This design was run with modified .lib files in place of the original ASAP7 PDK's. Gate delays, capacitances and power were changed (see the excerpt below), so these are not the results of the original ASAP7. The PDK's .lef, .gds and wire RC files are unchanged.

`src/rtl/riscv_mem_arb_pkg.sv`:
```
// Shared types for the fetch/data memory arbiter: FSM states, grant owner and
// the saturating streak increment used by the fairness logic.
package riscv_mem_arb_pkg;

  localparam int DATA_W   = 32;
  localparam int STREAK_W = 4;

  typedef enum logic [1:0] {
    IDLE,
    CMD,
    WAIT,
    RESP
  } state_t;

  typedef enum logic {
    OWN_I,
    OWN_D
  } owner_t;

  function automatic logic [STREAK_W-1:0] sat_inc(input logic [STREAK_W-1:0] v);
    return (v == '1) ? v : v + STREAK_W'(1);
  endfunction

endpackage

```
`src/rtl/riscv_mem_arbiter_if.sv`:
```
// Bus bundle between the pipeline requesters, the arbiter and the unified
// memory. slave is the arbiter's view; master is the requesters-plus-memory view.
interface riscv_mem_arbiter_if;
  import riscv_mem_arb_pkg::*;

  logic              i_req;
  logic [DATA_W-1:0] i_addr;
  logic              i_ack;
  logic [DATA_W-1:0] i_rdata;
  logic              d_rd;
  logic              d_wr;
  logic [DATA_W-1:0] d_addr;
  logic [DATA_W-1:0] d_wdata;
  logic              d_ack;
  logic [DATA_W-1:0] d_rdata;
  logic [DATA_W-1:0] mem_addr;
  logic [DATA_W-1:0] mem_wdata;
  logic              mem_re;
  logic              mem_we;
  logic [DATA_W-1:0] mem_rdata;
  logic              busy;

  modport slave (
    input  i_req, i_addr, d_rd, d_wr, d_addr, d_wdata, mem_rdata,
    output i_ack, i_rdata, d_ack, d_rdata, mem_addr, mem_wdata, mem_re, mem_we, busy
  );

  modport master (
    output i_req, i_addr, d_rd, d_wr, d_addr, d_wdata, mem_rdata,
    input  i_ack, i_rdata, d_ack, d_rdata, mem_addr, mem_wdata, mem_re, mem_we, busy
  );

endinterface

```
`src/rtl/riscv_mem_arb_select.sv`:
```
// Winner pick between fetch and data, with a saturating count of data grants
// that overtook a waiting fetch so the fetch is eventually forced through.
module riscv_mem_arb_select
  import riscv_mem_arb_pkg::*;
#(
  parameter int MAX_D_STREAK = 4
) (
  input  logic   clk,
  input  logic   rst_n,
  input  logic   i_req,
  input  logic   d_req,
  input  logic   grant,
  output owner_t winner
);

  logic [STREAK_W-1:0] streak_reg;
  logic [STREAK_W-1:0] streak_next;

  always_comb begin
    winner = OWN_I;
    if (d_req && !(i_req && streak_reg == STREAK_W'(MAX_D_STREAK))) begin
      winner = OWN_D;
    end
  end

  // Only data grants that actually made a fetch wait extend the streak.
  always_comb begin
    streak_next = streak_reg;
    if (grant) begin
      if (winner == OWN_D && i_req) begin
        streak_next = sat_inc(streak_reg);
      end else begin
        streak_next = '0;
      end
    end
  end

  always_ff @(posedge clk or negedge rst_n) begin
    if (!rst_n) begin
      streak_reg <= '0;
    end else begin
      streak_reg <= streak_next;
    end
  end

endmodule

```
`src/rtl/riscv_mem_arbiter.sv`:
```
// Single-port memory arbiter for instruction fetch and load/store: one
// transaction at a time, fixed read latency, registered one-cycle acks.
module riscv_mem_arbiter
  import riscv_mem_arb_pkg::*;
#(
  parameter int MEM_LATENCY  = 1,
  parameter int MAX_D_STREAK = 4
) (
  input  logic              clk,
  input  logic              rst_n,
  riscv_mem_arbiter_if.slave bus
);

  localparam logic [2:0] LAT_M1 = 3'(MEM_LATENCY - 1);

  state_t            state_reg,     state_next;
  owner_t            owner_reg,     owner_next;
  logic [2:0]        cnt_reg,       cnt_next;
  logic [DATA_W-1:0] mem_addr_reg,  mem_addr_next;
  logic [DATA_W-1:0] mem_wdata_reg, mem_wdata_next;
  logic              mem_re_reg,    mem_re_next;
  logic              mem_we_reg,    mem_we_next;
  logic              i_ack_reg,     i_ack_next;
  logic              d_ack_reg,     d_ack_next;
  logic [DATA_W-1:0] i_rdata_reg,   i_rdata_next;
  logic [DATA_W-1:0] d_rdata_reg,   d_rdata_next;
  logic              busy_reg,      busy_next;

  logic   d_req;
  logic   grant;
  owner_t winner;
  logic   capture;

  assign d_req = bus.d_rd | bus.d_wr;
  assign grant = (state_reg == IDLE) && (bus.i_req || d_req);

  riscv_mem_arb_select #(
    .MAX_D_STREAK(MAX_D_STREAK)
  ) u_select (
    .clk    (clk),
    .rst_n  (rst_n),
    .i_req  (bus.i_req),
    .d_req  (d_req),
    .grant  (grant),
    .winner (winner)
  );

  // The latency counter is loaded on grant, so a read spends MEM_LATENCY-1
  // cycles in WAIT and mem_rdata is captured MEM_LATENCY edges after mem_re rose.
  always_comb begin
    state_next     = state_reg;
    owner_next     = owner_reg;
    cnt_next       = cnt_reg;
    mem_addr_next  = mem_addr_reg;
    mem_wdata_next = mem_wdata_reg;
    mem_re_next    = 1'b0;
    mem_we_next    = 1'b0;
    i_ack_next     = 1'b0;
    d_ack_next     = 1'b0;
    i_rdata_next   = i_rdata_reg;
    d_rdata_next   = d_rdata_reg;
    capture        = 1'b0;

    case (state_reg)
      IDLE: begin
        if (grant) begin
          state_next = CMD;
          cnt_next   = LAT_M1;
          owner_next = winner;
          if (winner == OWN_D) begin
            mem_addr_next  = bus.d_addr;
            mem_wdata_next = bus.d_wdata;
            if (bus.d_wr) begin
              // Stores complete on the command cycle itself.
              mem_we_next = 1'b1;
              d_ack_next  = 1'b1;
            end else begin
              mem_re_next = 1'b1;
            end
          end else begin
            mem_addr_next = bus.i_addr;
            mem_re_next   = 1'b1;
          end
        end
      end
      CMD: begin
        if (mem_we_reg) begin
          state_next = IDLE;
        end else if (cnt_reg == 3'd0) begin
          capture = 1'b1;
        end else begin
          cnt_next   = cnt_reg - 3'd1;
          state_next = WAIT;
        end
      end
      WAIT: begin
        if (cnt_reg == 3'd0) begin
          capture = 1'b1;
        end else begin
          cnt_next = cnt_reg - 3'd1;
        end
      end
      RESP: begin
        state_next = IDLE;
      end
      default: begin
        state_next = IDLE;
      end
    endcase

    if (capture) begin
      state_next = RESP;
      if (owner_reg == OWN_D) begin
        d_rdata_next = bus.mem_rdata;
        d_ack_next   = 1'b1;
      end else begin
        i_rdata_next = bus.mem_rdata;
        i_ack_next   = 1'b1;
      end
    end

    busy_next = (state_next != IDLE);
  end

  always_ff @(posedge clk or negedge rst_n) begin
    if (!rst_n) begin
      state_reg     <= IDLE;
      owner_reg     <= OWN_I;
      cnt_reg       <= '0;
      mem_addr_reg  <= '0;
      mem_wdata_reg <= '0;
      mem_re_reg    <= 1'b0;
      mem_we_reg    <= 1'b0;
      i_ack_reg     <= 1'b0;
      d_ack_reg     <= 1'b0;
      i_rdata_reg   <= '0;
      d_rdata_reg   <= '0;
      busy_reg      <= 1'b0;
    end else begin
      state_reg     <= state_next;
      owner_reg     <= owner_next;
      cnt_reg       <= cnt_next;
      mem_addr_reg  <= mem_addr_next;
      mem_wdata_reg <= mem_wdata_next;
      mem_re_reg    <= mem_re_next;
      mem_we_reg    <= mem_we_next;
      i_ack_reg     <= i_ack_next;
      d_ack_reg     <= d_ack_next;
      i_rdata_reg   <= i_rdata_next;
      d_rdata_reg   <= d_rdata_next;
      busy_reg      <= busy_next;
    end
  end

  assign bus.mem_addr  = mem_addr_reg;
  assign bus.mem_wdata = mem_wdata_reg;
  assign bus.mem_re    = mem_re_reg;
  assign bus.mem_we    = mem_we_reg;
  assign bus.i_ack     = i_ack_reg;
  assign bus.d_ack     = d_ack_reg;
  assign bus.i_rdata   = i_rdata_reg;
  assign bus.d_rdata   = d_rdata_reg;
  assign bus.busy      = busy_reg;

endmodule
```
`src/flat_wrapper.sv`:
```
// flat-port wrapper written by rule: the top's interface ports become plain ports
module riscv_mem_arbiter_flat import riscv_mem_arb_pkg::*;
#(
  parameter int MEM_LATENCY  = 1,
  parameter int MAX_D_STREAK = 4
)
  (clk, rst_n, bus_i_req, bus_i_addr, bus_d_rd, bus_d_wr, bus_d_addr, bus_d_wdata, bus_mem_rdata, bus_i_ack, bus_i_rdata, bus_d_ack, bus_d_rdata, bus_mem_addr, bus_mem_wdata, bus_mem_re, bus_mem_we, bus_busy);
  riscv_mem_arbiter_if bus_i ();
  input  logic clk;
  input  logic rst_n;
  input wire logic [$bits(bus_i.i_req)-1:0] bus_i_req;
  input wire logic [$bits(bus_i.i_addr)-1:0] bus_i_addr;
  input wire logic [$bits(bus_i.d_rd)-1:0] bus_d_rd;
  input wire logic [$bits(bus_i.d_wr)-1:0] bus_d_wr;
  input wire logic [$bits(bus_i.d_addr)-1:0] bus_d_addr;
  input wire logic [$bits(bus_i.d_wdata)-1:0] bus_d_wdata;
  input wire logic [$bits(bus_i.mem_rdata)-1:0] bus_mem_rdata;
  output wire logic [$bits(bus_i.i_ack)-1:0] bus_i_ack;
  output wire logic [$bits(bus_i.i_rdata)-1:0] bus_i_rdata;
  output wire logic [$bits(bus_i.d_ack)-1:0] bus_d_ack;
  output wire logic [$bits(bus_i.d_rdata)-1:0] bus_d_rdata;
  output wire logic [$bits(bus_i.mem_addr)-1:0] bus_mem_addr;
  output wire logic [$bits(bus_i.mem_wdata)-1:0] bus_mem_wdata;
  output wire logic [$bits(bus_i.mem_re)-1:0] bus_mem_re;
  output wire logic [$bits(bus_i.mem_we)-1:0] bus_mem_we;
  output wire logic [$bits(bus_i.busy)-1:0] bus_busy;
  assign bus_i.i_req = bus_i_req;
  assign bus_i.i_addr = bus_i_addr;
  assign bus_i.d_rd = bus_d_rd;
  assign bus_i.d_wr = bus_d_wr;
  assign bus_i.d_addr = bus_d_addr;
  assign bus_i.d_wdata = bus_d_wdata;
  assign bus_i.mem_rdata = bus_mem_rdata;
  assign bus_i_ack = bus_i.i_ack;
  assign bus_i_rdata = bus_i.i_rdata;
  assign bus_d_ack = bus_i.d_ack;
  assign bus_d_rdata = bus_i.d_rdata;
  assign bus_mem_addr = bus_i.mem_addr;
  assign bus_mem_wdata = bus_i.mem_wdata;
  assign bus_mem_re = bus_i.mem_re;
  assign bus_mem_we = bus_i.mem_we;
  assign bus_busy = bus_i.busy;
  riscv_mem_arbiter #(.MEM_LATENCY(MEM_LATENCY), .MAX_D_STREAK(MAX_D_STREAK)) u_core (.clk(clk), .rst_n(rst_n), .bus(bus_i));
endmodule
```
`config.mk`:
```
export PLATFORM = asap7
export DESIGN_NAME = riscv_mem_arbiter_flat
export DESIGN_NICKNAME = d
export VERILOG_FILES = /design/src/rtl/riscv_mem_arb_pkg.sv /design/src/rtl/riscv_mem_arbiter_if.sv /design/src/rtl/riscv_mem_arb_select.sv /design/src/rtl/riscv_mem_arbiter.sv /design/src/flat_wrapper.sv
export SDC_FILE = /design/constraint.sdc
export NUM_CORES = 1
export LEC_CHECK = 0
export BC_NLDM_LIB_FILES = /design/modified/asap7sc7p5t_AO_RVT_FF_nldm_211120.lib /design/modified/asap7sc7p5t_INVBUF_RVT_FF_nldm_220122.lib /design/modified/asap7sc7p5t_OA_RVT_FF_nldm_211120.lib /design/modified/asap7sc7p5t_SIMPLE_RVT_FF_nldm_211120.lib /design/modified/asap7sc7p5t_SEQ_RVT_FF_nldm_220123.lib
export BUFFER_PORTS_ARGS = -buffer_cell BUFx4_ASAP7_75t_R
export CORE_MARGIN = 0.5
export CORE_UTILIZATION = 45
export CORNER = BC
export CTS_BUF_LIST = BUFx4_ASAP7_75t_R BUFx8_ASAP7_75t_R
export CTS_CLUSTER_SIZE = 40
export DETAILED_ROUTE_END_ITERATION = 10
export PLACE_DENSITY = 0.72
export RECOVER_POWER = 25
export SLEW_MARGIN = 30
export SYNTH_ARGS = -nofsm -noshare
export SYNTH_HDL_FRONTEND = slang
export SYNTH_SLANG_ARGS = --single-unit
export TNS_END_PERCENT = 50
```
`constraint.sdc`:
```
# times in ps, capacitances in fF
create_clock -name clk -period 580 [get_ports clk]
set_clock_uncertainty 15 [all_clocks]
set_input_delay 0 -clock clk [delete_from_list [all_inputs] [get_ports clk]]
set_output_delay 0 -clock clk [all_outputs]
set_load 0.5 [all_outputs]
```
`asap7_excerpts/config.mk`:
```
# From asap7/config.mk (excerpt)
# A value set with ?= is a default, which the design's own settings replace.
export DONT_USE_CELLS          = *x1p*_ASAP7* *xp*_ASAP7*
export DONT_USE_CELLS          += SDF* ICG*
export PLACE_DENSITY ?= 0.60
export MIN_ROUTING_LAYER       ?= M2
export MIN_CLK_ROUTING_LAYER   ?= M4
export MAX_ROUTING_LAYER       ?= M7
```
`asap7_excerpts/tech.lef`:
```
# From asap7/lef/asap7_tech_1x_201209.lef (excerpt)
LAYER M2
  TYPE ROUTING ;
  DIRECTION HORIZONTAL ;
  WIDTH 0.018 ;
  PITCH 0.045 0.036 ;
END M2
LAYER M3
  TYPE ROUTING ;
  DIRECTION VERTICAL ;
  PITCH 0.036 ;
  WIDTH 0.018 ;
END M3
LAYER M4
  TYPE ROUTING ;
  DIRECTION HORIZONTAL ;
  PITCH 0.048 ;
  WIDTH 0.024 ;
END M4
LAYER M5
  TYPE ROUTING ;
  DIRECTION VERTICAL ;
  PITCH 0.048 ;
  WIDTH 0.024 ;
END M5
LAYER M6
  TYPE ROUTING ;
  DIRECTION HORIZONTAL ;
  PITCH 0.064 ;
  WIDTH 0.032 ;
END M6
LAYER M7
  TYPE ROUTING ;
  DIRECTION VERTICAL ;
  PITCH 0.064 ;
  WIDTH 0.032 ;
  TYPE ROUTING ;
  DIRECTION VERTICAL ;
END M7
# From asap7/lef/asap7sc7p5t_28_R_1x_220121a.lef (excerpt)
SITE asap7sc7p5t
  CLASS CORE ;
  SIZE 0.054 BY 0.270 ;
END asap7sc7p5t
```
`asap7_excerpts/setRC.tcl`:
```
# From asap7/setRC.tcl (excerpt)
# Resistance in kohm and capacitance in fF, per um of wire. Final timing uses extracted values instead.
set_layer_rc -layer M2 -resistance 4.62311E-02 -capacitance 1.84542E-01
set_layer_rc -layer M3 -resistance 3.63251E-02 -capacitance 1.53955E-01
set_layer_rc -layer M4 -resistance 2.03083E-02 -capacitance 1.89434E-01
set_layer_rc -layer M5 -resistance 1.93005E-02 -capacitance 1.71593E-01
set_layer_rc -layer M6 -resistance 1.18619E-02 -capacitance 1.76146E-01
set_layer_rc -layer M7 -resistance 1.25311E-02 -capacitance 1.47030E-01
set_wire_rc -signal -resistance 3.23151E-02 -capacitance 1.73323E-01
set_wire_rc -clock -resistance 5.13971E-02 -capacitance 1.44549E-01
```
`asap7_excerpts/modified/cells.lib`:
```
/* Modified .lib (not the original ASAP7 values) */
/* Excerpt of the modified library that the flow read. Cells: for some kinds of gate, the type with
   the most instances after synthesis of run 1. Some cells of the worst setup path after synthesis
   of run 1 are included. Some of that path's arcs have their delay table, with only the index
   points near the path's slews and loads. Where several tables fit an arc's edges, the slowest sets
   its delay; tables that set no delay on this path are left out. The other tables are samples, cut
   to their first index points. All files have the units and conditions of the first. Other cells,
   attributes and tables are omitted. */
/* /design/modified/asap7sc7p5t_AO_RVT_FF_nldm_211120.lib (modified) */
library (asap7sc7p5t_AO_RVT_FF_nldm_211120) {
  delay_model : table_lookup;
  capacitive_load_unit (1,ff);
  leakage_power_unit : "1pW";
  time_unit : "1ps";
  voltage_unit : "1V";
  nom_voltage : 0.77;
  lu_table_template (delay_template_7x7_x1) {
    variable_1 : input_net_transition;
    variable_2 : total_output_net_capacitance;
  }
  power_lut_template (power_template_7x7_x1) {
    variable_1 : input_transition_time;
    variable_2 : total_output_net_capacitance;
  }
  cell (AO21x1_ASAP7_75t_R) {
    area : 0.08748;
    leakage_power () {
      value : 56.5904;
    }
    pin (Y) {
      direction : output;
      function : "(A1 * A2) + (B)";
      max_capacitance : 46.08;
      timing () {
        related_pin : "A2";
        timing_sense : positive_unate;
        timing_type : combinational;
        cell_rise (delay_template_7x7_x1) {
          index_1 ("10, 20");
          index_2 ("0.72, 1.44");
          values ( \
            "24.9291, 29.0329", \
            "28.8574, 33.0616" \
          );
        }
      }
      internal_power () {
        related_pin : "B";
        when : "(!A1 * !A2)";
        rise_power (power_template_7x7_x1) {
          index_1 ("5, 10, 20");
          index_2 ("0.72, 1.44, 2.88");
          values ( \
            "0.122072, 0.127815, 0.132795", \
            "0.11621, 0.120936, 0.126091", \
            "0.112778, 0.117062, 0.122506" \
          );
        }
      }
    }
    pin (A1) {
      direction : input;
      capacitance : 0.75021;
      rise_capacitance : 0.75021;
      fall_capacitance : 0.740032;
    }
    pin (A2) {
      direction : input;
      capacitance : 0.767349;
      rise_capacitance : 0.767349;
      fall_capacitance : 0.767141;
    }
    pin (B) {
      direction : input;
      capacitance : 0.7677;
      rise_capacitance : 0.75845;
      fall_capacitance : 0.7677;
    }
  }
}
/* /design/modified/asap7sc7p5t_INVBUF_RVT_FF_nldm_220122.lib (modified) */
library (asap7sc7p5t_INVBUF_RVT_FF_nldm_211120) {
  lu_table_template (delay_template_7x7_x1) {
    variable_1 : input_net_transition;
    variable_2 : total_output_net_capacitance;
  }
  power_lut_template (power_template_7x7_x1) {
    variable_1 : input_transition_time;
    variable_2 : total_output_net_capacitance;
  }
  cell (BUFx2_ASAP7_75t_R) {
    area : 0.0729;
    leakage_power () {
      value : 74.8016;
    }
    pin (Y) {
      direction : output;
      function : "A";
      max_capacitance : 92.16;
    }
    pin (A) {
      direction : input;
      capacitance : 0.455863;
      rise_capacitance : 0.455863;
      fall_capacitance : 0.455598;
    }
  }
  cell (BUFx6f_ASAP7_75t_R) {
    area : 0.1458;
    pin (Y) {
      direction : output;
      function : "A";
      max_capacitance : 184.32;
      timing () {
        related_pin : "A";
        timing_sense : positive_unate;
        timing_type : combinational;
        cell_rise (delay_template_7x7_x1) {
          index_1 ("40, 80, 160");
          index_2 ("5.76, 11.52");
          values ( \
            "24.0098, 27.5173", \
            "29.4019, 33.0265", \
            "36.0718, 39.8999" \
          );
        }
      }
    }
    pin (A) {
      direction : input;
      capacitance : 1.0532;
      rise_capacitance : 1.0532;
      fall_capacitance : 1.0504;
    }
  }
  cell (INVx1_ASAP7_75t_R) {
    area : 0.04374;
    leakage_power () {
      value : 29.6807;
    }
    pin (Y) {
      direction : output;
      function : "!A";
      max_capacitance : 46.08;
      timing () {
        related_pin : "A";
        timing_sense : negative_unate;
        timing_type : combinational;
        cell_fall (delay_template_7x7_x1) {
          index_1 ("20, 40, 80");
          index_2 ("0.72, 1.44, 2.88, 5.76");
          values ( \
            "15.0316, 20.5236, 29.005, 42.9234", \
            "18.8891, 26.2937, 37.7625, 55.0448", \
            "23.4443, 33.3805, 48.5224, 71.9663" \
          );
        }
      }
      internal_power () {
        related_pin : "A";
        rise_power (power_template_7x7_x1) {
          index_1 ("5, 10, 20");
          index_2 ("0.72, 1.44");
          values ( \
            "0.224804, 0.231528", \
            "0.216448, 0.220494", \
            "0.219367, 0.220948" \
          );
        }
      }
    }
    pin (A) {
      direction : input;
      capacitance : 0.635856;
      rise_capacitance : 0.635821;
      fall_capacitance : 0.635856;
    }
  }
}
/* /design/modified/asap7sc7p5t_OA_RVT_FF_nldm_211120.lib (modified) */
library (asap7sc7p5t_OA_RVT_FF_nldm_211120) {
  lu_table_template (delay_template_7x7_x1) {
    variable_1 : input_net_transition;
    variable_2 : total_output_net_capacitance;
  }
  cell (OA21x2_ASAP7_75t_R) {
    area : 0.10206;
    leakage_power () {
      value : 104.186;
    }
    pin (Y) {
      direction : output;
      function : "(A1 * B) + (A2 * B)";
      max_capacitance : 92.16;
      timing () {
        related_pin : "B";
        timing_sense : positive_unate;
        timing_type : combinational;
        when : "(A1 * !A2)";
        cell_rise (delay_template_7x7_x1) {
          index_1 ("10, 20, 40");
          index_2 ("1.44, 2.88, 5.76");
          values ( \
            "34.7916, 39.9666, 48.856", \
            "38.4311, 43.5989, 52.4954", \
            "44.0774, 49.38, 58.409" \
          );
        }
      }
    }
    pin (A1) {
      direction : input;
      capacitance : 0.562705;
      rise_capacitance : 0.555209;
      fall_capacitance : 0.562705;
    }
    pin (A2) {
      direction : input;
      capacitance : 0.590126;
      rise_capacitance : 0.590126;
      fall_capacitance : 0.590063;
    }
    pin (B) {
      direction : input;
      capacitance : 0.579052;
      rise_capacitance : 0.579052;
      fall_capacitance : 0.572619;
    }
  }
}
/* /design/modified/asap7sc7p5t_SIMPLE_RVT_FF_nldm_211120.lib (modified) */
library (asap7sc7p5t_SIMPLE_RVT_FF_nldm_250407) {
  lu_table_template (delay_template_7x7) {
    variable_1 : input_net_transition;
    variable_2 : total_output_net_capacitance;
  }
  cell (AND2x2_ASAP7_75t_R) {
    area : 0.08748;
    cell_leakage_power : 65.8004;
    leakage_power () {
      value : 65.8004;
    }
    pin (Y) {
      direction : output;
      function : "(A * B)";
      max_capacitance : 92.16;
      timing () {
        related_pin : "A";
        timing_sense : positive_unate;
        timing_type : combinational;
        cell_rise (delay_template_7x7) {
          index_1 ("5, 10");
          index_2 ("1.44, 2.88");
          values ( \
            "16.5656, 19.4021", \
            "17.6713, 20.5051" \
          );
        }
      }
    }
    pin (A) {
      direction : input;
      capacitance : 0.627735;
      rise_capacitance : 0.627735;
      fall_capacitance : 0.615202;
    }
    pin (B) {
      direction : input;
      capacitance : 0.640482;
      rise_capacitance : 0.639514;
      fall_capacitance : 0.640482;
    }
  }
  cell (NAND2x1_ASAP7_75t_R) {
    area : 0.08748;
    cell_leakage_power : 60.6089;
    leakage_power () {
      value : 60.6089;
    }
    pin (Y) {
      direction : output;
      function : "(!A) + (!B)";
      max_capacitance : 46.08;
      timing () {
        related_pin : "B";
        timing_sense : negative_unate;
        timing_type : combinational;
        cell_rise (delay_template_7x7) {
          index_1 ("10, 20, 40");
          index_2 ("1.44, 2.88, 5.76");
          values ( \
            "16.1637, 22.641, 35.2561", \
            "20.9292, 28.1416, 40.78", \
            "27.6937, 37.1622, 51.975" \
          );
        }
      }
    }
    pin (A) {
      direction : input;
      capacitance : 0.938713;
      rise_capacitance : 0.938713;
      fall_capacitance : 0.90942;
    }
    pin (B) {
      direction : input;
      capacitance : 0.940078;
      rise_capacitance : 0.938678;
      fall_capacitance : 0.940078;
    }
  }
  cell (NOR2x1_ASAP7_75t_R) {
    area : 0.08748;
    cell_leakage_power : 57.7999;
    leakage_power () {
      value : 57.7999;
    }
    pin (Y) {
      direction : output;
      function : "(!A * !B)";
      max_capacitance : 46.08;
      timing () {
        related_pin : "A";
        timing_sense : negative_unate;
        timing_type : combinational;
        cell_rise (delay_template_7x7) {
          index_1 ("5, 10, 20");
          index_2 ("0.72, 1.44");
          values ( \
            "9.6102, 12.2858", \
            "11.3364, 14.0974", \
            "13.5603, 16.8522" \
          );
        }
      }
    }
    pin (A) {
      direction : input;
      capacitance : 1.29643;
      rise_capacitance : 1.25277;
      fall_capacitance : 1.29643;
    }
    pin (B) {
      direction : input;
      capacitance : 1.31399;
      rise_capacitance : 1.31399;
      fall_capacitance : 1.31165;
    }
  }
  cell (OR2x2_ASAP7_75t_R) {
    area : 0.08748;
    cell_leakage_power : 130.295;
    leakage_power () {
      value : 130.295;
    }
    pin (Y) {
      direction : output;
      function : "(A) + (B)";
      max_capacitance : 92.16;
    }
    pin (A) {
      direction : input;
      capacitance : 0.591343;
      rise_capacitance : 0.578356;
      fall_capacitance : 0.591343;
    }
    pin (B) {
      direction : input;
      capacitance : 0.589203;
      rise_capacitance : 0.589203;
      fall_capacitance : 0.588615;
    }
  }
  cell (OR3x2_ASAP7_75t_R) {
    area : 0.10206;
    pin (Y) {
      direction : output;
      function : "(A) + (B) + (C)";
      max_capacitance : 92.16;
      timing () {
        related_pin : "B";
        timing_sense : positive_unate;
        timing_type : combinational;
        cell_fall (delay_template_7x7) {
          index_1 ("20, 40");
          index_2 ("2.88, 5.76");
          values ( \
            "55.1234, 63.7693", \
            "62.8528, 71.6011" \
          );
        }
      }
    }
    pin (A) {
      direction : input;
      capacitance : 0.674208;
      rise_capacitance : 0.674208;
      fall_capacitance : 0.673142;
    }
    pin (B) {
      direction : input;
      capacitance : 0.631528;
      rise_capacitance : 0.619331;
      fall_capacitance : 0.631528;
    }
    pin (C) {
      direction : input;
      capacitance : 0.66271;
      rise_capacitance : 0.649279;
      fall_capacitance : 0.66271;
    }
  }
  cell (TIEHIx1_ASAP7_75t_R) {
    area : 0.04374;
    cell_leakage_power : 0.553501;
    leakage_power () {
      value : 0.553501;
    }
    pin (H) {
      direction : output;
      function : "1";
    }
  }
}
/* /design/modified/asap7sc7p5t_SEQ_RVT_FF_nldm_220123.lib (modified) */
library (asap7sc7p5t_SEQ_RVT_FF_nldm_220123) {
  lu_table_template (delay_template_7x7) {
    variable_1 : input_net_transition;
    variable_2 : total_output_net_capacitance;
  }
  power_lut_template (passive_power_template_7x1) {
    variable_1 : input_transition_time;
  }
  cell (DFFASRHQNx1_ASAP7_75t_R) {
    area : 0.37908;
    leakage_power () {
      value : 122.029;
    }
    pin (QN) {
      direction : output;
      function : "IQN";
      max_capacitance : 46.08;
      timing () {
        related_pin : "CLK";
        timing_sense : non_unate;
        timing_type : rising_edge;
        cell_rise (delay_template_7x7) {
          index_1 ("5, 10");
          index_2 ("1.44, 2.88, 5.76");
          values ( \
            "47.3567, 54.1773, 65.5006", \
            "49.1412, 55.9651, 67.286" \
          );
        }
      }
    }
    pin (CLK) {
      direction : input;
      capacitance : 0.558499;
      rise_capacitance : 0.558499;
      fall_capacitance : 0.558283;
      internal_power () {
        when : "(!D * !RESETN * !SETN * !QN)";
        rise_power (passive_power_template_7x1) {
          index_1 ("5, 10");
          values ( \
            "0.384675, 0.379109" \
          );
        }
      }
    }
    pin (D) {
      direction : input;
      capacitance : 0.692006;
      rise_capacitance : 0.692006;
      fall_capacitance : 0.688767;
    }
    pin (RESETN) {
      direction : input;
      capacitance : 0.891229;
      rise_capacitance : 0.891229;
      fall_capacitance : 0.888336;
    }
    pin (SETN) {
      direction : input;
      capacitance : 1.29255;
      rise_capacitance : 1.28994;
      fall_capacitance : 1.29255;
    }
    ff (IQN,IQNN) {
      clear : "!SETN";
      clocked_on : "CLK";
      next_state : "!D";
      preset : "!RESETN";
    }
  }
}
```
# results with the modified .lib
* Yosys cells after proc, flatten, opt, wreduce, memory -nomap -nowiden *
Index checks and enable logic that the tools add are counted.

storage, ports and cells
  bits in latches = 0
  input bits = 133
  flip-flop bits (word level) = 143
  memories kept = 0
  logic and storage cells = 69
  RAM bits = 0
  output and inout bits = 133
  ROM bits = 0

cells by class
  mux-type cells = 28
  eq/ne operators = 8
  magnitude comparators = 0
  add/subtract/negate cells = 2
  reduce and logical (&&, ||, !) cells = 16
  div/mod/pow operators = 0
  shift-type cells = 0
  multipliers = 0
  bitwise logic cells = 2

operator list
  kind                                               count
  2-to-1 mux 32 bit                                  1
  2-to-1 mux 1 bit                                   15
  2-to-1 mux 3 bit                                   3
  case mux 3 bit (3 select lines)                    1
  2-to-1 mux 2 bit                                   4
  2-to-1 mux 4 bit                                   2
  AND reduction 2 bit                                4
  case mux 2 bit (3 select lines)                    1
  AND reduction 3 bit                                2
  adder 4 x 1 -> 4 bit (second input constant)       1
  == test 2 bit (second input constant)              2
  == test 4 x 3 -> 1 bit (second input constant)     1
  == test 4 bit (second input constant)              1
  logical AND 1 bit                                  4
  != test 2 bit (second input constant)              2
  zero test 3 bit                                    1
  nonzero test 3 bit                                 1
  subtractor 3 x 1 -> 3 bit (second input constant)  1
  == test 2 x 1 -> 1 bit (second input constant)     1
  zero test 2 bit                                    1
  != test 2 x 1 -> 1 bit (second input constant)     1
  case mux 1 bit (2 select lines)                    1
  nonzero test 2 bit                                 1
  zero test 1 bit                                    1
  3 further kinds                                    3

* Longest topological paths before layout *
Gate-level depths: netlist of run 1.

  depth after elaboration = 10
  mapped depth = 8
  gate-level depth less buffers = 6

* Modules after synthesis *
From an unflattened synthesis of run 1, not the netlist that was laid out.

unflattened totals
  cell total of the unflattened synthesis = 712
  area total of the unflattened synthesis = 109.598 um^2

by module, submodules not included
  module                times used  cells an instance  area an instance (um^2)  sequential area each (um^2)
  riscv_mem_arbiter     1           682                105.413                  52.692
  riscv_mem_arb_select  1           30                 4.184                    1.516

* Worst setup path before layout of run 1 *
Ideal clock, no wire load.

  kind = register -> register
  start point = reg u_core.u_select.streak_reg[1]
  end point = reg u_core.mem_addr_reg[10] (netlist: u_core.bus.mem_addr[10])
  period minus slack after synthesis = 301.1 ps
  cell stages (with the launch flop) = 7
  setup slack = 278.9 ps
  data required time = 547.1 ps
  buffers on the path = 1
  library setup time = 17.9 ps
  arrival time = 268.2 ps
  path through = DFFASRHQNx1 INVx1 OR3x2 NAND2x1 BUFx6f AO21x1 OA21x2

on the way
  cells in the longest elaborated chain, start to end = 6

RTL lines
  what                      line                        source
  start: declaration        riscv_mem_arb_select.sv:16  logic [STREAK_W-1:0] streak_reg;
  start signal: assignment  riscv_mem_arb_select.sv:42  streak_reg <= streak_next;
  == test 4 x 3 -> 1 bit    riscv_mem_arb_select.sv:21  if (d_req && !(i_req && streak_reg == STREAK_W'(MAX_D_STREAK))) begin
  logical AND 1 bit         riscv_mem_arb_select.sv:21
  zero test 1 bit           riscv_mem_arb_select.sv:21
  logical AND 1 bit         riscv_mem_arb_select.sv:21
  2-to-1 mux 1 bit          riscv_mem_arb_select.sv:21
  2-to-1 mux 32 bit         riscv_mem_arbiter.sv:70     if (winner == OWN_D) begin
  end signal: assignment    riscv_mem_arbiter.sv:143    mem_addr_reg <= mem_addr_next;
  end: declaration          riscv_mem_arbiter.sv:19     logic [DATA_W-1:0] mem_addr_reg, mem_addr_next;

Every way passes these cells.
A chain may end at the register's enable or synchronous reset.

* Worst setup path after layout of run 1 *
  start point = reg u_core.u_select.streak_reg[0]
  end point = reg u_core.mem_wdata_reg[17] (netlist: u_core.bus.mem_wdata[17])

on the way
  cells in the longest elaborated chain, start to end = 6

RTL lines
  what                           line                        source
  == test 4 x 3 -> 1 bit         riscv_mem_arb_select.sv:21
  logical AND 1 bit              riscv_mem_arb_select.sv:21
  zero test 1 bit                riscv_mem_arb_select.sv:21
  logical AND 1 bit              riscv_mem_arb_select.sv:21
  2-to-1 mux 1 bit               riscv_mem_arb_select.sv:21
  AND reduction 3 bit (no line)  --
  end signal: assignment         riscv_mem_arbiter.sv:144    mem_wdata_reg <= mem_wdata_next;
  end: declaration               riscv_mem_arbiter.sv:20     logic [DATA_W-1:0] mem_wdata_reg, mem_wdata_next;

Every way passes these cells.

* Cells and area after synthesis of run 1, for the excerpt's cell types *
cells by type
  cell type                      count  area of all instances (um^2)
  AO21x1                         161    14.084
  DFFASRHQNx1                    143    54.208
  INVx1                          141    6.167
  AND2x2                         68     5.949
  OA21x2                         40     4.082
  NOR2x1                         36     3.149
  BUFx2                          14     1.021
  NAND2x1                        9      0.787
  BUFx6f                         8      1.166
  OR2x2                          4      0.350
  OR3x2                          2      0.204
  TIEHIx1                        1      0.044
  types not in the excerpt (17)  37     4.549
  all cells                      664    95.761

* Slew, load and delay along the worst setup path after synthesis of run 1 *
Ideal clock, no wire load.

start of the path
  kind = register -> register
  launch clock arrival = 0.0 ps

arc by arc
  cell type    pins       transitions   slew at the input (ps)  fanout  load (fF)  arc delay (ps)
  DFFASRHQNx1  CLK to QN  rise to rise  0.0                     5       3.77       55.9
  INVx1        A to Y     rise to fall  38.0                    2       1.52       26.4
  OR3x2        B to Y     fall to fall  32.5                    3       2.96       60.2
  NAND2x1      B to Y     fall to rise  26.5                    5       4.69       39.5
  BUFx6f       A to Y     rise to rise  55.2                    10      7.67       27.2
  AO21x1       A2 to Y    rise to rise  14.5                    1       0.58       25.9
  OA21x2       B to Y     rise to rise  12.9                    1       0.69       33.2

at the end point
  arrival time = 268.2 ps
  data required time = 547.1 ps
  setup slack = 278.9 ps

# results with the modified .lib
==> results of run 1 <==
==> worst reg2reg max path: cells and delay by family, from the launching register on <==
family,cells,stage delay [ps]
and+or+nand+nor,3,157
AOI/OAI and AO/OA,2,89
DFF,1,76
buffers and inverters,3,127
==> path summary, 6_finish.rpt <==
kind / start / to / slack, ps / cells past startpoint
setup / recovery: u_core.u_select.streak_reg[0] / u_core.bus.mem_wdata[17] / 113 / 8
hold / removal: bus_d_addr[27] / u_core.bus.mem_addr[27] / 2 / 4
setup reg to reg: u_core.u_select.streak_reg[0] / u_core.bus.mem_wdata[17] / 113 / 8
hold reg to reg: u_core.cnt_reg[2] / u_core.cnt_reg[2] / 43 / 1
max in group asynchronous: rst_n / u_core.bus.mem_addr[7] / 407 / 7
min in group asynchronous: rst_n / u_core.bus.d_rdata[14] / 62 / 7
==> cell type report <==
type | count | area share, %
clock buffer | 17 | 1.78
clock inverter | 15 | 1.57
inverter | 145 | 3.95
multi-input combinational | 339 | 19.2
sequential | 143 | 33.3
tap | 106 | 1.90
tie | 143 | 3.84
timing repair buffer | 663 | 34.5
==> layer usage <==
| metal | share of wire, % | routed length, µm |
|---|---|---|
| M6 | 0 | 0 |
| M2 | 32 | 831 |
| M5 | 4.0 | 105 |
| M3 | 52 | 1370 |
| M7 | 0 | 0 |
| M4 | 12 | 319 |
==> through the flow <==
stage               utilization (%)  setup slack [ps]  total power [mW]  hold slack, ps  std cells
global route                   78.4               105              2.63           0.932       1571
CTS                            73.2               131              2.49           -47.3       1421
detailed placement             62.2               148              2.02            10.5       1150
floorplan                         -               279              1.63           -34.8        806
global placement               62.2               151              2.01            10.4       1150
finish                         78.4               113              2.55            2.23       1571
==> cells in the final DEF (no fill, tap or decap), types with 2 or more instances in the layout <==
| cell | n |
|---|---|
| NAND2x1 | 9 |
| CKINVDCx5p33 | 2 |
| DFFASRHQNx1 | 143 |
| BUFx3 | 7 |
| INVx3 | 2 |
| TIEHIx1 | 143 |
| OR3x2 | 2 |
| BUFx4 | 266 |
| INVx6 | 3 |
| BUFx2 | 390 |
| OR2x2 | 4 |
| AND3x1 | 2 |
| NOR2x1 | 36 |
| AO211x2 | 2 |
| INVx4 | 2 |
| INVx2 | 5 |
| OAI21x1 | 5 |
| CKINVDCx6p67 | 2 |
| AND2x2 | 68 |
| AO21x1 | 161 |
| OR3x1 | 2 |
| INVx1 | 141 |
| OA21x2 | 40 |
| BUFx8 | 16 |
| INVx5 | 2 |
==> report_power, final <==
group          switching, mW  internal (mW)
combinational          0.521          0.877
clock                  0.172          0.164
sequential            0.0845          0.733
total                  0.777           1.77
==> cells by family (layout without fill, tap and decap cells) <==
logic type / after synthesis / count (layout) / share of synthesized area [%]
and+or+nand+nor: 128 / 128 / 12.1
buffers and inverters: 181 / 840 / 10.7
DFF: 143 / 143 / 56.6
AOI/OAI and AO/OA: 211 / 211 / 20.5
other: 1 / 143 / 0.0457
==> summary.md, run 1 <==
| Metric | Value |
|---|---|
| Vias in the first global route | `about 8000` |
| Core Area | `208 µm²` |
| Avg WL per Cell | `approximately 1.7 µm` |
| Yosys warnings | `1` |
| Setup TNS | `0 ps` |
| Area of the multi-input gates | `31.3 µm²` |
| M4 usage | `4.38%` |
| CP Capture Type | `flip-flop` |
| First-pass GRT wire length | `around 3700 µm` |
| Final #Nets | `~1600` |
| Post-route cell area | `163 µm²` |
| Fin crit period | `467 ps` |
| CP Launch Type | `flip-flop` |
| Gr ovfl total | `0` |
| # setup viols final | `0` |
| Status | `finished with violations` |
| Root Driver | `BUFx4` |
| Least-Margin Pin Slew | `roughly 320 ps` |
| Crit path max fanout | `34` |
| Fin crit share | `approximately 80%` |
| Worst setup path class | `reg2reg` |
| Pleak | `around 67 nW` |
| Most common cell in the synthesized netlist | `AO21x1` |
| Row Count | `53` |
| Total GRT Usage | `11.5%` |
| Buf/Inv on CP | `3` |
| CTS buffer count | `17` |
| Syn avg cell area | `0.144 µm²` |
| Setup Fix Bufs, Post-CTS | `0` |
| CTS tree | `done` |
| Largest cells by area after synthesis | `DFFASRHQNx1 57%, AO21x1 15%, INVx1 6.4%, AND2x2 6.2%, OA21x2 4.3%` |
| FF/Latch Area | `54.2 µm²` |
| Die X | `around 16 µm` |
| Initial DRC Count | `176` |
| Final hold violations | `0` |
| Die Y-Extent | `15.6 µm` |
| Number of maximum-capacitance violations | `0` |
| Worst hold path class | `in2reg` |
| Post-synth top area share | `56.6%` |
| Top post-synthesis cells by count | `161 x AO21x1, 143 x DFFASRHQNx1, 141 x INVx1` |
| Vias | `about 9100` |
| Busiest grt layer | `M2` |
| RSZ-0062 raised after global routing | `false` |
| CP Data Arrival Time | `513 ps` |
| Buffers added on ports | `about 270` |
| M2 Use GR | `25.6%` |
| Placement Cell Area | `129 µm²` |
| Max incr delay on CP | `approximately 82 ps` |
| Slew HR | `-1.30%` |
| Effective utilization at floorplan | `46.1%` |
| Share of cells above drive strength 1 | `between 50 and 60%` |
| Failing checks | `slew limit` |
| Yosys cell types | `29` |
| Die Area | `243 µm²` |
| Ys async rst share | `between 90% and 100%` |
| Gate count of the mapped netlist | `about 660` |
| CTS max path bufs | `2` |
| H-tree Lvls | `4` |
| Worst-path cell chain | `NAND3x2 > OA31x2 > BUFx3 > AND2x2 > BUFx6f > NOR2x1 > AO21x1 > BUFx2` |
| Critical Path RT | `626 ps` |
| Dominant cell type by area after synthesis | `DFFASRHQNx1` |
| Post-route ant nets | `0` |
| Routed vias/inst | `5.79` |
| Synth Flop Type | `DFFASRHQNx1` |
| Total routed wirelength | `between 2000 and 3000 µm` |
| Hold-fix buffers, CTS | `239` |
| Peak VDD IR | `0.00431 V` |
| # fillers | `932` |
| Pre-antenna DRT Iters | `4` |
| CTS clk-pin slew, worst paths | `18 ps` |
| Clock Sinks | `143` |
| Power per cell area | `15700 nW/µm²` |
| DRC violations left | `0` |
| Syn Std Cell Area | `between 90 and 100 µm²` |
| GPL Wtd Cong | `0.539` |
| Fmax | `between 2 and 2.5 GHz` |
| Clock Latency Late Sink | `64 ps` |
| Hpwl dp | `1470 µm` |
| Diode count | `0` |
| Fin. max-slew vios | `22` |
| Register area share after synthesis | `56.6%` |
| Flops & latches, synth | `143` |
| CP max-delay cell | `AND2x2` |
| Pin count of the biggest net entering global routing | `74` |
| Global Route M3 Usage | `between 20% and 30%` |
| Largest delay contributor family on the critical path | `simple AND/OR/NAND/NOR gates` |
| Area growth, synth to finish | `70.2%` |
| IO Count | `266` |
No activity file was read; power rests on OpenSTA's default activity.
==> inputs of run 2 (changes only) <==
clock period = 470 ps   (was 580 ps; I/O delays follow)
# results with the modified .lib
==> summary.md, run 2 (synthesis results as in run 1) <==
| Metric | Value |
|---|---|
| Status | `finished with violations` |
| Failing checks | `hold timing` |
| Buffers added on ports | `265 (unchanged)` |
| Pleak | `67.1 nW (about the same)` |
| M3 wire len | `1280 µm (-6.6%)` |
| Pre-antenna DRT Iters | `4 (unchanged)` |
| Die Y-Extent | `15.6 µm (unchanged)` |
| End of the critical path | `u_core.bus.i_rdata[3]` |
| CTS max path bufs | `2 (unchanged)` |
| Placement Cell Area | `130 µm² (+0.54%)` |
| Root Driver | `BUFx4` |
| Global Route M3 Usage | `22.9% (-0.29 points)` |
| Post-CTS Resized | `0` |
| Total routed wirelength | `2530 µm (-3.9%)` |
| M2 WL | `815 µm (-1.9%)` |
| Busiest grt layer | `M2` |
| Share of cells above drive strength 1 | `55.8% (-0.068 points)` |
| Post-route cell area | `163 µm² (about the same)` |
| Fin crit period | `420 ps (-46.9 ps)` |
| Most frequent cells in the layout | `390 x BUFx2, 266 x BUFx4, 161 x AO21x1` |
| CTS buffer count | `17 (unchanged)` |
| FF/Latch Area | `54.2 µm² (unchanged)` |
| Fmax | `2.38 GHz (+11%)` |
| Wire length on M4 | `342 µm (+7.2%)` |
| Worst-path cell chain | `INVx2 > OR3x2 > AO211x2 > INVx3 > AO21x1 > BUFx2` |
| Setup TNS | `0 ps (unchanged)` |
| Post-route ant nets | `0 (unchanged)` |
| CP max-delay cell | `INVx3` |
| Final #Nets | `1585 (unchanged)` |
| RSZ-0062 raised after global routing | `false` |
| Initial DRC Count | `165 (-6.3%)` |
| Gr ovfl total | `0 (unchanged)` |
| CP Capture Type | `flip-flop` |
| Max incr delay on CP | `105 ps (+23 ps)` |
| Least-Margin Pin Slew | `201 ps (-123 ps)` |
| Hpwl dp | `1470 µm (-0.14%)` |
| First-pass GRT wire length | `3710 µm (+0.43%)` |
| Commonest non-fill, non-tap cell in the layout | `BUFx2` |
| Final hold violations | `2 (+2)` |
| Slew HR | `37.1% (+38 points)` |
| R2R Path End | `u_core.bus.i_rdata[3]` |
| Routed vias/inst | `5.75 (-0.70%)` |
| Core Area | `208 µm² (unchanged)` |
| Worst hold margin | `-0.298 ps (-2.53 ps)` |
| Fin. max-slew vios | `0 (-100%)` |
| GPL Wtd Cong | `0.546 (+1.2%)` |
| Die X | `15.6 µm (unchanged)` |
| Reg2Reg Setup Slack | `50 ps (-63 ps)` |
| Die Area | `243 µm² (unchanged)` |
| Area growth, synth to finish | `70.3% (about the same)` |
| Reg2Reg Depth | `6 (-2)` |
| Clock Sinks | `143 (unchanged)` |
| # setup viols final | `0 (unchanged)` |
| Crit path max fanout | `33 (-2.9%)` |
| Pin count of the biggest net entering global routing | `66 (-11%)` |
| Total Power | `3.14 mW (+23%)` |
| CP Launch Type | `flip-flop` |
| Fin crit share | `89.4% (+8.9 points)` |
| # fillers | `929 (-0.32%)` |
| Peak VDD IR | `0.00631 V (+46%)` |
| CP Launch Point | `u_core.state_reg[1]` |
| H-tree Lvls | `4 (unchanged)` |
| Vias in the first global route | `8268 (+3.3%)` |
| Area of the multi-input gates | `31.3 µm² (unchanged)` |
| Critical Path RT | `503 ps (-123 ps)` |
| Total GRT Usage | `11.6% (+0.032 points)` |
| Row Count | `53 (unchanged)` |
| Clock Latency Late Sink | `64 ps (about the same)` |
| DRC violations left | `0 (unchanged)` |
| Avg WL per Cell | `1.61 µm (-3.9%)` |
| Worst setup path class | `reg2reg` |
| Vias | `9034 (-0.70%)` |
| CTS tree | `done` |
| CP Data Arrival Time | `453 ps (-60 ps)` |
| RR Startpoint | `u_core.state_reg[1]` |
| Number of maximum-capacitance violations | `0 (unchanged)` |
| IO Count | `266 (unchanged)` |
| CTS clk-pin slew, worst paths | `17 ps (about the same)` |
| M4 usage | `5.29% (+0.90 points)` |
| M2 Use GR | `25.9% (+0.22 points)` |
| Diode count | `0 (unchanged)` |
| Worst hold path class | `in2async` |
| Effective utilization at floorplan | `46.1% (unchanged)` |
| Power per cell area | `19300 nW/µm² (+23%)` |
==> run 2: cell count changes in the layout (fill, tap and decap cells not counted) <==
cell and change:
INVx2 -3, INVx3 +2, BUFx3 -1, BUFx6f +1
INVx1 +1, INVx5 +1, INVx6 -1
==> run 2: critical path: cells and delay by family (launching register included) <==
| family | cells | cell delay [ps] |
|---|---|---|
| flops | 1 | 59 |
| simple gates | 1 | 61 |
| buf+inv | 3 | 142 |
| compound gates | 2 | 116 |
==> run 2: routing by layer <==
| metal | up-vias | share of wire [%] |
|---|---|---|
| M5 | 0 | 3.4 |
| M4 | 139 | 14 |
| M7 | - | 0 |
| M2 | 4690 | 32 |
| M6 | 0 | 0 |
| M1 | 3480 | - |
| M3 | 725 | 51 |
==> run 2: layout make-up <==
type,count,share of cell area [%]
Tap cell,106,1.90
Clock buffer,17,1.78
Multi-Input combinational cell,339,19.2
Timing Repair Buffer,663,34.5
Sequential cell,143,33.2
Inverter,145,3.94
Tie cell,143,3.84
Clock inverter,15,1.57
==> run 2: through the flow <==
| stage | util, % | setup WS, ps | instances |
|---|---|---|---|
| final | 78.4 | 50.0 | 1571 |
| after global routing | 78.4 | 36.9 | 1571 |
| after CTS | 73.5 | 52.1 | 1423 |
| after detailed placement | 62.5 | 56.7 | 1152 |
| after global placement | 62.2 | 55.0 | 1150 |
| after floorplan | - | 169 | 806 |
==> run 2: power breakdown <==
part	switching (mW)	leakage (nW)	internal, mW
combinational	0.636	53.2	1.09
sequential	0.104	10.6	0.903
clock	0.212	3.29	0.203
total	0.952	67.1	2.19
==> run 2: worst min path at each step <==
stage,to,cells after the start
5_1_grt,u_core.bus.d_rdata[12],6
6_report,u_core.bus.d_rdata[12],6
2_1_floorplan,u_core.bus.busy,0
4_1_cts,u_core.bus.i_rdata[23],2
3_5_place_dp,u_core.bus.d_rdata[12],1
3_3_place_gp,u_core.bus.mem_re,2
==> run 2: timing repair <==
action	CTS	global route
hold buffers	239	148
endpoints found under the hold margin	278	83
setup buffers	0	0
==> inputs of run 3 (changes only) <==
CORE_MARGIN = default   (was 0.5)
PLACE_DENSITY = 0.81   (was 0.72)
# results with the modified .lib
==> summary.md, run 3 (synthesis results as in run 1) <==
| Metric | Value |
|---|---|
| Diode count | `0 (unchanged)` |
| CTS tree | `done` |
| Sw Ratio | `30.8% (+0.57 points)` |
| Vias in the first global route | `8080 (-2.3%)` |
| DRC violations left | `0 (unchanged)` |
| Buffers added on ports | `265 (unchanged)` |
| Buf/Inv on CP | `2 (-1)` |
| Fin crit period | `384 ps (-36.3 ps)` |
| Critical Path RT | `501 ps (-2 ps)` |
| Pin count of the biggest net entering global routing | `47 (-29%)` |
| GPL Wtd Cong | `0.555 (+1.8%)` |
| Max incr delay on CP | `74 ps (-31 ps)` |
| Largest delay contributor family on the critical path | `compound AO/OA/AOI/OAI gates` |
| Setup TNS | `0 ps (unchanged)` |
| Total routed wirelength | `2950 µm (+17%)` |
| Core Area | `208 µm² (unchanged)` |
| Hold-fix buffers, CTS | `238 (-0.42%)` |
| Die X | `16.6 µm (+6.4%)` |
| Initial DRC Count | `216 (+31%)` |
| Peak VDD IR | `0.00640 V (+1.4%)` |
| Worst-path cell chain | `NAND3x2 > OA31x2 > BUFx3 > AO21x1 > AO21x1 > BUFx2 > OA21x2` |
| Total GRT Usage | `11.2% (-0.37 points)` |
| Clock Sinks | `143 (unchanged)` |
| Setup Fix Bufs, Post-CTS | `0 (unchanged)` |
| CTS max path bufs | `2 (unchanged)` |
| CTS clk-pin slew, worst paths | `16 ps (about the same)` |
| Effective utilization at floorplan | `46.1% (unchanged)` |
| CP max-delay cell | `DFFASRHQNx1` |
| Most frequent cells in the layout | `384 x BUFx2, 266 x BUFx4, 161 x AO21x1` |
| Internal | `2.18 mW (-0.63%)` |
| CP Launch Type | `flip-flop` |
| Status | `complete, no violations` |
| # fillers | `873 (-6.0%)` |
| Die Area | `275 µm² (+13%)` |
| Root Driver | `BUFx4` |
| Commonest non-fill, non-tap cell in the layout | `BUFx2` |
| Final hold violations | `0 (-2)` |
| Final #Nets | `1581 (-0.25%)` |
| Total Power | `3.15 mW (+0.19%)` |
| Post-CTS Resized | `0 (unchanged)` |
| Worst setup path class | `reg2reg` |
| Pre-antenna DRT Iters | `3 (-1)` |
| H-tree Lvls | `4 (unchanged)` |
| Worst hold path class | `in2reg` |
| Fmax | `2.61 GHz (+9.5%)` |
| Hpwl dp | `1650 µm (+12%)` |
| RSZ-0062 raised after global routing | `false` |
| Clock Latency Late Sink | `64 ps (about the same)` |
| Share of power burned in registers | `32.1% (about the same)` |
| Post-route ant nets | `0 (unchanged)` |
| Crit path max fanout | `32 (-3.0%)` |
| Area growth, synth to finish | `69.2%` |
| Vias | `9276 (+2.7%)` |
| Number of maximum-capacitance violations | `0 (unchanged)` |
| Top cell by count, worst path | `AO21x1` |
| Switch Pwr | `0.972 mW (+2.1%)` |
| Die Y-Extent | `16.6 µm (+6.4%)` |
| Routed vias/inst | `5.92 (+2.9%)` |
| Avg WL per Cell | `1.88 µm (+17%)` |
| Share of cells above drive strength 1 | `55.6% (-0.19 points)` |
| Clk network pwr share | `12.6% (-0.6 points)` |
| Fin crit share | `81.6% (-7.7 points)` |
| Pleak | `66.7 nW (-0.63%)` |
| Power per cell area | `19500 nW/µm² (+0.84%)` |
| Gr ovfl total | `0 (unchanged)` |
| Comb pwr share | `55.2% (+0.4 points)` |
| Least-Margin Pin Slew | `191 ps (-10.8 ps)` |
| Row Count | `53 (unchanged)` |
| Slew HR | `40.4% (+3.4 points)` |
| First-pass GRT wire length | `4040 µm (+9.1%)` |
| CP Data Arrival Time | `414 ps (-39 ps)` |
| # setup viols final | `0 (unchanged)` |
| Fin. max-slew vios | `0 (unchanged)` |
| CP Capture Type | `flip-flop` |
| IO Count | `266 (unchanged)` |
| CTS buffer count | `17 (unchanged)` |
## run 3: cell count changes in the layout (fill, tap and decap cells not counted), sizes merged
cell / before / now
BUF: 680 / 676
CKINVDC: 5 / 2
INV: 155 / 158
## run 3: layer usage
metal | GRT usage (%) | up-vias | wire length (µm)
M7 | 0 | - | 0
M6 | 0 | 0 | 0
M5 | 3.01 | 0 | 102
M4 | 6.27 | 130 | 410
M3 | 22.6 | 820 | 1530
M2 | 23.1 | 4854 | 900
M1 | - | 3472 | -
## run 3: layout make-up
| type | instances | area, µm² | area share, % |
|---|---|---|---|
| multi-input cells | 339 | 31.3 | 19.3 |
| clock buffers | 17 | 2.90 | 1.79 |
| well taps | 106 | 3.09 | 1.91 |
| clock inverters | 15 | 1.78 | 1.10 |
| flip-flops and latches | 143 | 54.2 | 33.5 |
| tie cells | 143 | 6.25 | 3.86 |
| repair buffers | 659 | 56.0 | 34.6 |
| inverters | 145 | 6.43 | 3.97 |
## run 3: worst paths after layout
check / startpoint / endpoint / slack (ps) / depth (start not counted)
max: u_core.u_select.streak_reg[0] / u_core.bus.mem_addr[21] / 86 / 7
min: bus_d_addr[1] / u_core.bus.mem_addr[1] / 3 / 4
max reg2reg: u_core.u_select.streak_reg[0] / u_core.bus.mem_addr[21] / 86 / 7
min reg2reg: u_core.cnt_reg[2] / u_core.cnt_reg[2] / 42 / 1
max in group asynchronous: rst_n / u_core.bus.d_rdata[31] / 210 / 8
min in group asynchronous: rst_n / u_core.bus.mem_addr[12] / 7 / 6
## run 3: worst min-delay path: stages
cell	delay (ps)
BUFx4	18
AO21x1	27
AO21x1	25
OA21x2	26
## run 3: power by group through the flow
stage	combinational [mW]	sequential, mW	clock (mW)
floorplan	1.01	1.00	0
global placement	1.47	1.02	0
detailed placement	1.48	1.02	0
CTS	1.66	1.01	0.401
global route	1.80	1.02	0.415
finish	1.74	1.01	0.398
## run 3: per-stage QoR
step / worst slack (ps) / instances / hold WS (ps) / area, µm² / util [%]
after detailed placement: 118 / 1154 / -2.60 / 130 / 62.6
after floorplan: 169 / 806 / -34.8 / 102 / -
after global placement: 121 / 1152 / 10.6 / 129 / 62.3
final: 86.3 / 1567 / 2.56 / 162 / 77.9
after CTS: 107 / 1424 / -46.9 / 152 / 73.2
after global routing: 81.7 / 1567 / -0.0913 / 162 / 77.9
